==> src/rtl/event_frame_packer_pkg.sv <==
`default_nettype none
// ============================================================================
// Module   : event_frame_packer_pkg
// Brief    : Shared state encoding, default sync byte and frame length helper
// Revision : 1.0
// ============================================================================
package event_frame_packer_pkg;

  typedef enum logic [1:0] {
    ST_IDLE = 2'd0,
    ST_SEND = 2'd1,
    ST_HOLD = 2'd2,
    ST_WAIT = 2'd3
  } state_t;

  localparam logic [7:0] C_SYNC_BYTE_DEFAULT = 8'hA5;

  // SYNC + SEQ + one byte per channel + CHK
  function automatic int frame_len(input int num_ch);
    return num_ch + 3;
  endfunction

endpackage
`default_nettype wire

==> src/rtl/event_frame_packer_if.sv <==
`default_nettype none
// ============================================================================
// Module   : event_frame_packer_if
// Brief    : Counter snapshot / UART transmit signal bundle for the packer
// Revision : 1.0
// ============================================================================
interface event_frame_packer_if #(
  parameter int NUM_CH = 8
);
  logic                  minPul;
  logic [NUM_CH*8-1:0]   counts;
  logic                  cntClear;
  logic [7:0]            txData;
  logic                  txWr;
  logic                  txBusy;
  logic                  frameActive;
  logic [7:0]            overrun;

  modport master (
    input  minPul, counts, txBusy,
    output cntClear, txData, txWr, frameActive, overrun
  );

  modport slave (
    output minPul, counts, txBusy,
    input  cntClear, txData, txWr, frameActive, overrun
  );
endinterface
`default_nettype wire

==> src/rtl/event_frame_packer_frame_byte_mux.sv <==
`default_nettype none
// ============================================================================
// Module   : frame_byte_mux
// Brief    : Selects frame byte[idx] from SYNC, SEQ, snapshot bytes and CHK
// Revision : 1.0
// ============================================================================
module frame_byte_mux #(
  parameter int NUM_CH = 8,
  parameter int IDX_W  = 4
) (
  input  wire logic [IDX_W-1:0]    i_idx,
  input  wire logic [7:0]          i_sync,
  input  wire logic [7:0]          i_seq,
  input  wire logic [NUM_CH*8-1:0] i_snap,
  input  wire logic [7:0]          i_chk,
  output logic      [7:0]          o_byte
);

  always_comb begin
    o_byte = 8'h00;
    if (int'(i_idx) == 0) begin
      o_byte = i_sync;
    end else if (int'(i_idx) == 1) begin
      o_byte = i_seq;
    end else if (int'(i_idx) == NUM_CH + 2) begin
      o_byte = i_chk;
    end else begin
      for (int i = 0; i < NUM_CH; i++) begin
        if (int'(i_idx) == i + 2) begin
          o_byte = i_snap[8*i +: 8];
        end
      end
    end
  end

endmodule
`default_nettype wire

==> src/rtl/event_frame_packer.sv <==
`default_nettype none
// ============================================================================
// Module   : event_frame_packer
// Brief    : Snapshots channel counters on minPul and streams a framed packet
//            (SYNC, SEQ, CH0..CHn-1, CHK) into the UART transmitter
// Revision : 1.0
// ============================================================================
module event_frame_packer
  import event_frame_packer_pkg::*;
#(
  parameter int         NUM_CH    = 8,
  parameter logic [7:0] SYNC_BYTE = C_SYNC_BYTE_DEFAULT
) (
  input wire logic            CLK,
  input wire logic            RST_N,
  event_frame_packer_if.master bus
);

  localparam int                 C_FRAME_LEN = frame_len(NUM_CH);
  localparam int                 C_IDX_W     = $clog2(C_FRAME_LEN);
  localparam logic [C_IDX_W-1:0] C_LAST_IDX  = C_IDX_W'(C_FRAME_LEN - 1);

  state_t               r_state;
  logic [NUM_CH*8-1:0]  r_snap;
  logic [C_IDX_W-1:0]   r_idx;
  logic [7:0]           r_seq;
  logic [7:0]           r_chk;
  logic [7:0]           r_overrun;
  logic [7:0]           r_tx_data;
  logic                 r_tx_wr;
  logic                 r_cnt_clear;
  logic                 r_frame_active;
  logic [7:0]           w_byte;

  frame_byte_mux #(
    .NUM_CH (NUM_CH),
    .IDX_W  (C_IDX_W)
  ) u_frame_byte_mux (
    .i_idx  (r_idx),
    .i_sync (SYNC_BYTE),
    .i_seq  (r_seq),
    .i_snap (r_snap),
    .i_chk  (r_chk),
    .o_byte (w_byte)
  );

  always_ff @(posedge CLK or negedge RST_N) begin
    if (!RST_N) begin
      r_state        <= ST_IDLE;
      r_snap         <= '0;
      r_idx          <= '0;
      r_seq          <= 8'h00;
      r_chk          <= 8'h00;
      r_overrun      <= 8'h00;
      r_tx_data      <= 8'h00;
      r_tx_wr        <= 1'b0;
      r_cnt_clear    <= 1'b0;
      r_frame_active <= 1'b0;
    end else begin
      r_cnt_clear <= 1'b0;

      // A trigger outside IDLE (including the final WAIT cycle) is dropped
      if (bus.minPul && (r_state != ST_IDLE) && (r_overrun != 8'hFF)) begin
        r_overrun <= r_overrun + 8'd1;
      end

      case (r_state)
        ST_IDLE: begin
          if (bus.minPul) begin
            r_snap         <= bus.counts;
            r_cnt_clear    <= 1'b1;
            r_idx          <= '0;
            r_chk          <= 8'h00;
            r_frame_active <= 1'b1;
            r_state        <= ST_SEND;
          end
        end
        ST_SEND: begin
          if (!bus.txBusy) begin
            r_tx_wr   <= 1'b1;
            r_tx_data <= w_byte;
            // CHK covers SEQ and channel bytes only
            if ((r_idx != '0) && (r_idx != C_LAST_IDX)) begin
              r_chk <= r_chk + w_byte;
            end
            r_state <= ST_HOLD;
          end
        end
        ST_HOLD: begin
          r_tx_wr <= 1'b0;
          r_state <= ST_WAIT;
        end
        ST_WAIT: begin
          if (!bus.txBusy) begin
            if (r_idx == C_LAST_IDX) begin
              r_seq          <= r_seq + 8'd1;
              r_frame_active <= 1'b0;
              r_state        <= ST_IDLE;
            end else begin
              r_idx   <= r_idx + C_IDX_W'(1);
              r_state <= ST_SEND;
            end
          end
        end
        default: r_state <= ST_IDLE;
      endcase
    end
  end

  assign bus.cntClear    = r_cnt_clear;
  assign bus.txData      = r_tx_data;
  assign bus.txWr        = r_tx_wr;
  assign bus.frameActive = r_frame_active;
  assign bus.overrun     = r_overrun;

endmodule
`default_nettype wire
==> src/flat_wrapper.sv <==
// flat-port wrapper written by rule: the top's interface ports become plain ports
module event_frame_packer_flat import event_frame_packer_pkg::*;
#(
  parameter int         NUM_CH    = 8,
  parameter logic [7:0] SYNC_BYTE = C_SYNC_BYTE_DEFAULT
)
  (CLK, RST_N, bus_minPul, bus_counts, bus_txBusy, bus_cntClear, bus_txData, bus_txWr, bus_frameActive, bus_overrun);
  event_frame_packer_if #(.NUM_CH(NUM_CH)) bus_i ();
  input wire logic CLK;
  input wire logic RST_N;
  input wire logic [$bits(bus_i.minPul)-1:0] bus_minPul;
  input wire logic [$bits(bus_i.counts)-1:0] bus_counts;
  input wire logic [$bits(bus_i.txBusy)-1:0] bus_txBusy;
  output wire logic [$bits(bus_i.cntClear)-1:0] bus_cntClear;
  output wire logic [$bits(bus_i.txData)-1:0] bus_txData;
  output wire logic [$bits(bus_i.txWr)-1:0] bus_txWr;
  output wire logic [$bits(bus_i.frameActive)-1:0] bus_frameActive;
  output wire logic [$bits(bus_i.overrun)-1:0] bus_overrun;
  assign bus_i.minPul = bus_minPul;
  assign bus_i.counts = bus_counts;
  assign bus_i.txBusy = bus_txBusy;
  assign bus_cntClear = bus_i.cntClear;
  assign bus_txData = bus_i.txData;
  assign bus_txWr = bus_i.txWr;
  assign bus_frameActive = bus_i.frameActive;
  assign bus_overrun = bus_i.overrun;
  event_frame_packer #(.NUM_CH(NUM_CH), .SYNC_BYTE(SYNC_BYTE)) u_core (.CLK(CLK), .RST_N(RST_N), .bus(bus_i));
endmodule
==> config.mk <==
export PLATFORM = ihp-sg13g2
export DESIGN_NAME = event_frame_packer_flat
export DESIGN_NICKNAME = d
export VERILOG_FILES = /design/src/rtl/event_frame_packer_pkg.sv /design/src/rtl/event_frame_packer_if.sv /design/src/rtl/event_frame_packer_frame_byte_mux.sv /design/src/rtl/event_frame_packer.sv /design/src/flat_wrapper.sv
export SDC_FILE = /design/constraint.sdc
export NUM_CORES = 1
export LEC_CHECK = 0
export ABC_CLOCK_PERIOD_IN_PS = 2760
export BUFFER_PORTS_ARGS = -buffer_cell sg13g2_buf_2
export CAP_MARGIN = 25
export CORE_ASPECT_RATIO = 0.8
export CORE_MARGIN = 22
export CORE_UTILIZATION = 34
export CTS_CLUSTER_SIZE = 6
export DETAILED_ROUTE_END_ITERATION = 8
export SYNTH_ARGS = -nofsm -noshare
export SYNTH_HDL_FRONTEND = slang
export SYNTH_SLANG_ARGS = --single-unit
==> constraint.sdc <==
create_clock -name CLK -period 2.76 [get_ports CLK]
set_input_delay 0.69 -clock CLK [delete_from_list [all_inputs] [get_ports CLK]]
set_output_delay 0.69 -clock CLK [all_outputs]
set_load 0.01 [all_outputs]
# After elaboration in Yosys (flattened, before gate mapping)
# Index checks and enable logic that the tools add are counted.
dict set report op_classes {
  muxes 32
  n_reduce_logical 18
  addsub 4
  eq_ne 22
  bitwise_logic 1
}
# op count
set ops {}
lappend ops {{8-bit 2-to-1 mux} 14}
lappend ops {{4-bit == test (second input constant)} 8}
lappend ops {{8-bit by 1-bit adder with 8-bit output (second input constant)} 2}
lappend ops {{8-bit one-hot mux with 2 select lines} 1}
lappend ops {{4-bit 2-to-1 mux} 3}
lappend ops {{4-bit AND reduction} 3}
lappend ops {{8-bit adder} 1}
lappend ops {{4-bit by 3-bit == test with 1-bit output (second input constant)} 2}
lappend ops {{2-bit inequality test (second input constant)} 4}
lappend ops {{8-bit inequality test (second input constant)} 1}
lappend ops {{2-bit one-hot mux with 4 select lines} 1}
lappend ops {{4-bit one-hot mux with 2 select lines} 1}
lappend ops {{2-bit nonzero test} 4}
lappend ops {{1-bit 2-to-1 mux} 7}
lappend ops {{2-bit 2-to-1 mux} 3}
lappend ops {{2-bit AND reduction} 3}
lappend ops {{3-bit AND reduction} 2}
lappend ops {{4-bit by 1-bit adder with 4-bit output (second input constant)} 1}
lappend ops {{2-bit == test (second input constant)} 2}
lappend ops {{4-bit by 2-bit == test with 1-bit output (second input constant)} 1}
lappend ops {{4-bit logical NOT} 1}
lappend ops {{2-bit by 1-bit inequality test with 1-bit output (second input constant)} 2}
lappend ops {{4-bit inequality test (second input constant)} 1}
lappend ops {{1-bit one-hot mux with 2 select lines} 2}
lappend ops {{5 further kinds} 7}
dict set report totals {
  out_inout_bits 19
  inputBits 68
  reg_bits 105
  elab_cells 87
}

# Logic depth before layout (Yosys ltp)
# Gate-level depths: netlist of run 1.
dict set report depth {
  depth_word 16
  mapped_depth 15
  mapped_depth_nobuf 11
}

# Hierarchy
# From an unflattened synthesis of run 1, not the netlist that was laid out.
dict set report hier_totals {
  hier_cells 487
  hier_area_um2 9789.8
}
# mod area_each_um2 seq_area_each_um2 cells_per_inst n_inst
set modules_own_cells {}
lappend modules_own_cells {event_frame_packer 8144.7 5143.8 344 1}
lappend modules_own_cells {frame_byte_mux 1645.1 0.0 143 1}

# Least setup slack after synthesis of run 1
# No wires, ideal clock.
dict set report synth_timing {
  path_kind {input to register}
  startpoint {input port bus_txBusy}
  endpoint {register u_core.r_seq[7]}
  setup_slack_ns 0.875
  stages 9
  setup_ns 0.122
  arrival_ns 1.762
  cell_sequence {nor2b_1 nand2_1 nor2_1 and2_1 buf_1 nand4_1 nor2_1 nand3_1 xnor2_1}
}
dict set report synth_via {
  elab_chain_len 2
}
# item line_no
set synth_lines {}
lappend synth_lines {{start: declaration} flat_wrapper.sv:13} ;# input wire logic [$bits(bus_i.txBusy)-1:0] bus_txBusy;
lappend synth_lines {{1-bit inverter (no source line)} -}
lappend synth_lines {{3-bit AND reduction (no source line)} -}
lappend synth_lines {{end signal: assignment} event_frame_packer.sv:96} ;# r_seq <= r_seq + 8'd1;
lappend synth_lines {{end: declaration} event_frame_packer.sv:26} ;# logic [7:0] r_seq;
# Every way passes these cells.
# A chain may end at the register's enable or synchronous reset.

# Worst setup path after layout of run 1
dict set report layout_timing {
  startpoint {register u_core.r_idx[0]}
  endpoint {register u_core.r_chk[7]}
}
dict set report layout_via {
  elab_chain_len 16
}
# item line_no
set layout_lines {}
lappend layout_lines {{start: declaration} event_frame_packer.sv:25} ;# logic [C_IDX_W-1:0] r_idx;
lappend layout_lines {{start signal: assignment} event_frame_packer.sv:100} ;# r_idx <= r_idx + C_IDX_W'(1);
lappend layout_lines {{4-bit by 3-bit == test with 1-bit output} event_frame_packer_frame_byte_mux.sv:29} ;# if (int'(i_idx) == i + 2) begin
lappend layout_lines {{8-bit 2-to-1 mux (8 in a row)} event_frame_packer_frame_byte_mux.sv:29}
lappend layout_lines {{8-bit 2-to-1 mux} event_frame_packer_frame_byte_mux.sv:25} ;# end else if (int'(i_idx) == NUM_CH + 2) begin
lappend layout_lines {{8-bit 2-to-1 mux} event_frame_packer_frame_byte_mux.sv:23} ;# end else if (int'(i_idx) == 1) begin
lappend layout_lines {{8-bit 2-to-1 mux} event_frame_packer_frame_byte_mux.sv:21} ;# if (int'(i_idx) == 0) begin
lappend layout_lines {{8-bit adder} event_frame_packer.sv:84} ;# r_chk <= r_chk + w_byte;
lappend layout_lines {{8-bit 2-to-1 mux} event_frame_packer.sv:83} ;# if ((r_idx != '0) && (r_idx != C_LAST_IDX)) begin
lappend layout_lines {{8-bit 2-to-1 mux} event_frame_packer.sv:79} ;# if (!bus.txBusy) begin
lappend layout_lines {{8-bit one-hot mux with 2 select lines} event_frame_packer.sv:67} ;# case (r_state)
lappend layout_lines {{end signal: assignment} event_frame_packer.sv:84}
lappend layout_lines {{end: declaration} event_frame_packer.sv:27} ;# logic [7:0] r_chk;
# Parallel ways exist; a longest one is shown, timed or not. The select of a mux whose other input is x is not followed.

==> qor.csv, run 1 <==
stage,metric,value,unit
floorplanning,row cnt,39,
synthesis,cell count after synthesis,505,
cts,Num CTS Buffers,17,
worst_setup_path,Worst Path Arrival,2.53,ns
timing,f_max,0.426,GHz
cts,CTS tree,built,
floorplanning,Die Ht,196,um
global_route,antenna violations before repair,0,
timing,Fin. Hold Viols,0,
route,Initial DRC Count,198,
synthesis,Yosys cell types,38,
place,hpwl dp,17300,um
cts,CTS root buf,buf_8,
timing,Final Critical Period,2.35,ns
worst_setup_path,CP max stage cell,dfrbpq_1,
worst_setup_path,"Data required, critical path",2.94,ns
floorplanning,die area,0.0458,mm2
global_route,GR Util Metal4,0,%
route,vias per inst,6.62,
cells_and_area,Final nets,690,
synthesis,Post-Syn Area,0.00980,mm2
global_route,largest net degree at the start of global routing,17,
worst_setup_path,crit path buf inv count,2,
worst_setup_path,Crit Path Class,flip-flop to flip-flop,
place,placed inst area,0.0105,mm2
synthesis,Seq cells post-synth,105,
worst_setup_path,Startpoint Class,flip-flop,
worst_setup_path,Crit. End Element,flip-flop,
timing,Final setup viols,0,
worst_setup_path,critical-path maximum fanout,8,
cells_and_area,post-route cell area,0.0113,mm2
global_route,first-pass GRT wire length,32000,um
cts,H-tree depth,4,
synthesis,Mapped Nets,573,
cells_and_area,ant diodes,0,
timing,Max transition margin,84.9,%
timing,Hold WS,0.292,ns
route,Antenna Nets Post-Route,0,
place,GPL Wtd Cong,0.544,
cts,clock buffer depth,2,
cts,Resize count post-CTS,0,
floorplanning,top-level I/O count,87,
synthesis,yosys warns,1,
timing,final-report max-slew violation count,0,
global_route,vias in the first global route,4489,
cells_and_area,# fillers,1694,
floorplanning,Tapcells,0,
route,Metal2 Routed Length,9720,um
place,I/O Buffers,86,
synthesis,sequential share of the synthesized area,52.5,%
global_route,GR Layer Usage Metal2,13.3,%
timing,max-fanout violation count,1,
cells_and_area,FF+latch area,0.00514,mm2
power,pwr dens,582,mW/mm2
route,DR vias,4151,
cts,clk sink count,105,
timing,total negative slack,0,ns
timing,crit share post-route,85.0,%
route,routed wl Metal4,343,um
floorplanning,Initial Utilization,35.1,%
run,number of max-cap violations,0,
synthesis,top_reg_cell synth,dfrbpq_1,
timing,clk_skew,0.00618,ns
power,maximum VDD drop,0.0127,V
timing,RSZ-0062 raised after global routing,false,
hold_path,worst min path class,flip-flop to flip-flop,
power,LEAKAGE,1110,nW
cts,Skew-Pair Late Insertion Delay,0.30,ns
worst_setup_path,CP top delay family,simple AND/OR/NAND/NOR gates,
timing,worst slew pin tran,0.378,ns
route,DR WL Metal3,11100,um
global_route,global route overflow,0,
route,total wire length,21200,um
outcome,status,"complete, but fails checks",
global_route,GRT Max-Usage Layer,Metal2,
cts,cts hold-fix bufs,0,
route,WL/cell,33.8,um
global_route,Metal3 Resource Use GR,11.7,%
cts,Clock transition at path regs,0.03,ns
route,# DRC,0,
outcome,violated checks,fanout limit,
cells_and_area,Area growth syn-to-layout,15.1,%
floorplanning,Core Area,0.0280,mm2
worst_setup_path,worst path cell trace,buf_1 -> buf_1 -> mux2_1 -> nand2_1 -> a21oi_1 -> or3_1 -> nand2_1 -> a221oi_1 -> or3_2 -> a21oi_2 -> or4_1 -> o21ai_1 -> o21ai_1,
floorplanning,Die Wd,234,um
worst_setup_path,"slowest stage delay, CP",0.31,ns
global_route,global router's overall resource usage,6.20,%
route,1st-pass router iterations,4,
cells_and_area,share of layout cells above drive strength 1,18.8,%
synthesis,synthesized area per cell,19.4,um2
cts,Post-CTS Setup Inserts,0,
cells_and_area,area occupied by multi-input gates,0.00416,mm2
## cells in the final DEF (no fill, tap or decap)
cell and n:
buf_16 16, xnor2_1 14, buf_8 1, xor2_1 6, nand2_1 29, nor3_2 1, inv_1 18, nand2b_1 10
or3_2 1, a22oi_1 15, nand3b_1 5, nand3_1 35, nor2_2 2, and2_1 12, nand4_1 5, a21oi_1 21
nor2b_1 13, nor2_1 29, and3_1 1, or2_1 2, buf_1 43, a21o_1 8, mux2_1 79, nor2b_2 2
dfrbpq_1 105, nor3_1 6, or3_1 3, buf_2 90, o21ai_1 35, nor4_1 3, or4_1 4, inv_2 1
a21oi_2 2, nand2_2 1, mux4_1 1, or4_2 1, a221oi_1 7
## synth_stat cells, types with 5 or more instances
cell / count / area [um2]
dfrbpq_1: 105 / 5140
mux2_1: 79 / 1430
nand3_1: 35 / 318
o21ai_1: 35 / 318
nand2_1: 29 / 210
nor2_1: 29 / 210
a21oi_1: 21 / 191
buf_1: 17 / 123
a22oi_1: 15 / 163
xnor2_1: 14 / 203
nor2b_1: 13 / 118
and2_1: 12 / 109
inv_1: 11 / 59.9
nand2b_1: 10 / 90.7
a21o_1: 8 / 102
a221oi_1: 7 / 102
buf_2: 7 / 63.5
buf_8: 6 / 142
nor3_1: 6 / 54.4
xor2_1: 6 / 87.1
nand3b_1: 5 / 63.5
nand4_1: 5 / 54.4
## layer usage
| metal | vias to the layer above | part of all wire [%] |
|---|---|---|
| Metal1 | 2103 | - |
| Metal2 | 1967 | 46 |
| Metal3 | 79 | 52 |
| Metal4 | 2 | 1.6 |
| Metal5 | - | 0.028 |
## final timing paths
| check | from | slack [ns] | cells after the start | end |
|---|---|---|---|---|
| worst max-delay path | u_core.r_idx[0] | 0.41 | 13 | u_core.r_chk[7] |
| worst min-delay path | u_core.r_seq[0] | 0.29 | 1 | u_core.r_seq[0] |
| worst max register to register | u_core.r_idx[0] | 0.41 | 13 | u_core.r_chk[7] |
| worst min register to register | u_core.r_seq[0] | 0.29 | 1 | u_core.r_seq[0] |
| max in group asynchronous | RST_N | 1.49 | 4 | u_core.r_seq[2] |
| min in group asynchronous | RST_N | 0.62 | 1 | u_core.r_snap[37] |
## worst register-to-register path: stages, from the launching register on
cell,delay [ns]
dfrbpq_1,0.31
buf_1,0.21
buf_1,0.21
mux2_1,0.14
nand2_1,0.06
a21oi_1,0.09
or3_1,0.21
nand2_1,0.14
a221oi_1,0.23
or3_2,0.18
a21oi_2,0.09
or4_1,0.20
o21ai_1,0.09
o21ai_1,0.07
## sequential cells by signal, summed over array words and instances (netlist names)
register / count
u_core.r_chk: 8
u_core.r_snap: 64
u_core.r_seq: 8
u_core.bus.frameActive: 1
u_core.bus.cntClear: 1
u_core.r_idx: 4
u_core.bus.txWr: 1
u_core.r_state: 2
u_core.bus.txData: 8
u_core.bus.overrun: 8
## metrics by stage
step	util, %	power, mW	worst slack [ns]	cells
5_1_grt	40.4	6.88	0.221	627
6_report	40.4	6.57	0.415	627
2_1_floorplan	-	4.78	0.875	505
4_1_cts	40.4	6.58	0.479	627
3_5_place_dp	37.6	5.25	0.484	603
3_3_place_gp	37.6	5.19	0.588	603
## cells by family (layout without fill, tap and decap cells)
group           Yosys count  after routing  share of synthesized area [%]
buf+inv                  47            169                           5.09
compound gates           88             88                           9.21
flops                   105            105                           52.5
mux                      80             80                           15.0
xor+xnor                 20             20                           2.96
simple gates            165            165                           15.2
## final cells by class
| cell class | instances | share of cell area (%) |
|---|---|---|
| clock inverters | 7 | 0.338 |
| clock buffers | 17 | 6.64 |
| flip-flops and latches | 105 | 45.6 |
| multi-input cells | 353 | 36.8 |
| inverters | 12 | 0.595 |
| repair buffers | 133 | 10.0 |
## power breakdown
part           internal, mW  total, mW  switching [mW]
Clock                 0.876       1.32           0.442
Sequential             2.97       3.33           0.354
Combinational         0.912       1.92            1.01
Total                  4.76       6.57            1.80
No activity file was read; power rests on OpenSTA's default activity.
==> inputs of run 2 (changes only) <==
Settings changed: ABC_CLOCK_PERIOD_IN_PS 2760 to 2000.
Clock period 2.76 ns to 2 ns, I/O delays scaled along.
==> qor.csv, run 2 (synthesized netlist as in run 1, its figures left out) <==
stage,metric,value,unit,change
route,vias per inst,6.34,,-4.2%
cells_and_area,Layout Cells excl Fill,664,,+5.9%
cells_and_area,# fillers,1683,,-0.65%
route,total wire length,21300,um,+0.55%
cts,clk sink count,105,,unchanged
power,maximum VDD drop,0.0165,V,+31%
timing,Max transition margin,84.7,%,-0.17 points
cells_and_area,most frequent cells in the layout,"dfrbpq_1, buf_2, mux2_1",,
worst_setup_path,worst path cell trace,buf_8 -> mux2_1 -> nand3_1 -> a21oi_1 -> or4_2 -> a21oi_2 -> a221oi_1 -> nor3_1 -> a21oi_1 -> nor3_2 -> a21o_1 -> a21o_1,,
worst_setup_path,crit path buf inv count,1,,-1
cts,cts hold-fix bufs,0,,unchanged
floorplanning,Tapcells,0,,unchanged
outcome,status,"complete, but fails checks",,
hold_path,worst min path class,flip-flop to flip-flop,,
cts,Clock transition at path regs,0.03,ns,about the same
timing,worst slew pin tran,0.383,ns,+0.00425 ns
timing,clk_skew,0.00560,ns,-0.000574 ns
timing,Fin. Hold Viols,0,,unchanged
cts,CTS root buf,buf_8,,
cells_and_area,Area growth syn-to-layout,19.5,%,
floorplanning,top-level I/O count,87,,unchanged
route,Antenna Nets Post-Route,0,,unchanged
route,DR WL Metal3,11200,um,+0.81%
place,GPL Wtd Cong,0.548,,+0.81%
floorplanning,Core Area,0.0280,mm2,unchanged
cells_and_area,share of layout cells above drive strength 1,21.7,%,+2.9 points
cts,CTS tree,built,,
cts,clock buffer depth,2,,unchanged
global_route,largest net degree at the start of global routing,17,,unchanged
power,LEAKAGE,1090,nW,-1.8%
worst_setup_path,Crit Path Class,flip-flop to flip-flop,,
floorplanning,Die Wd,234,um,unchanged
global_route,global route overflow,0,,unchanged
cells_and_area,Final nets,727,,+5.4%
route,Metal2 Routed Length,9650,um,-0.69%
route,WL/cell,32.1,um,-5.1%
route,highest metal used,Metal4,,
cells_and_area,"commonest non-fill, non-tap cell in the layout",dfrbpq_1,,
run,number of max-cap violations,0,,unchanged
timing,Final setup viols,0,,unchanged
global_route,vias in the first global route,4541,,+1.2%
global_route,first-pass GRT wire length,32100,um,+0.40%
place,hpwl dp,17400,um,+0.92%
route,routed wl Metal4,442,um,+29%
timing,f_max,0.518,GHz,+22%
worst_setup_path,Startpoint Class,flip-flop,,
cells_and_area,Reg with most FFs,u_core.r_snap,,
timing,max-fanout violation count,1,,unchanged
worst_setup_path,"slowest stage delay, CP",0.28,ns,-0.03 ns
worst_setup_path,"Data required, critical path",2.18,ns,-0.76 ns
worst_setup_path,Crit. End Element,flip-flop,,
floorplanning,die area,0.0458,mm2,unchanged
cells_and_area,max reg flops,64,,unchanged
worst_setup_path,critical-path maximum fanout,7,,-1
route,DR vias,4210,,+1.4%
worst_setup_path,CP max stage cell,or4_2,,
timing,crit share post-route,96.5,%,+12 points
route,1st-pass router iterations,4,,unchanged
place,I/O Buffers,86,,unchanged
timing,final-report max-slew violation count,0,,unchanged
cts,Skew-Pair Late Insertion Delay,0.30,ns,about the same
route,# DRC,0,,unchanged
floorplanning,Initial Utilization,35.1,%,unchanged
worst_setup_path,CP top delay family,simple AND/OR/NAND/NOR gates,,
cts,Num CTS Buffers,17,,unchanged
worst_setup_path,Worst Path Arrival,2.11,ns,-0.42 ns
timing,Final Critical Period,1.93,ns,-0.416 ns
cts,H-tree depth,4,,unchanged
power,pwr dens,804,mW/mm2,+38%
cells_and_area,ant diodes,0,,unchanged
place,placed cells,631,,+4.6%
floorplanning,row cnt,39,,unchanged
global_route,global router's overall resource usage,6.19,%,-0.0084 points
route,Initial DRC Count,202,,+2.0%
outcome,violated checks,fanout limit,,
floorplanning,Die Ht,196,um,unchanged
global_route,antenna violations before repair,0,,unchanged
cells_and_area,Util after Layout,41.9,%,+1.5 points
## run 2: layer usage
layer   up-vias  global-route usage, %
Metal1     2180                      -
Metal2     1932                   13.0
Metal3       98                   11.8
Metal4        0                      0
Metal5        -                      0
## run 2: worst paths after layout
kind / depth (start not counted) / start / slack (ns) / endpoint
hold reg to reg: 1 / u_core.r_seq[7] / 0.29 / u_core.r_seq[7]
min in group asynchronous: 1 / RST_N / 0.45 / u_core.r_snap[12]
setup reg to reg: 12 / u_core.r_idx[0] / 0.07 / u_core.r_chk[6]
setup / recovery: 12 / u_core.r_idx[0] / 0.07 / u_core.r_chk[6]
max in group asynchronous: 3 / RST_N / 1.06 / u_core.r_snap[49]
hold / removal: 1 / u_core.r_seq[7] / 0.29 / u_core.r_seq[7]
## run 2: power breakdown
group / internal (mW) / total, mW / switching (mW)
clock network: 1.21 / 1.82 / 0.610
logic: 1.50 / 3.01 / 1.52
registers: 4.11 / 4.59 / 0.477
total: 6.81 / 9.42 / 2.60
## run 2: repair_timing
| action | in CTS | in global routing |
|---|---|---|
| resized for setup | 2 | 22 |
| pin swaps | 0 | 11 |
| setup buffers | 0 | 9 |
| setup endpoints to repair | 2 | 5 |
## run 2: worst register-to-register path, stage by stage (launching register included)
cell and delay (ns):
dfrbpq_2 0.24, buf_8 0.11, mux2_1 0.17, nand3_1 0.05
a21oi_1 0.06, or4_2 0.28, a21oi_2 0.12, a221oi_1 0.13
nor3_1 0.22, a21oi_1 0.09, nor3_2 0.12, a21o_1 0.13
a21o_1 0.10
## run 2: final cells by class
type | instances | area [um2] | share of cell area [%]
Sequential cell | 105 | 5150 | 44.0
Clock buffer | 17 | 749 | 6.40
Timing Repair Buffer | 170 | 1510 | 12.9
Multi-Input combinational cell | 353 | 4190 | 35.8
Inverter | 12 | 67.1 | 0.573
Clock inverter | 7 | 38.1 | 0.325
## run 2: stage by stage
stage,hold slack (ns),power [mW],setup slack [ns],TNS (ns),area (um2)
6_report,0.292,9.42,0.0702,0,11700
5_1_grt,0.296,9.86,-0.0162,-0.0239,11700
4_1_cts,0.288,9.27,0.00633,0,11500
3_5_place_dp,0.285,7.42,-0.0813,-0.659,10800
3_3_place_gp,0.280,7.34,0.0308,0,10700
2_1_floorplan,0.261,6.60,0.179,0,9800
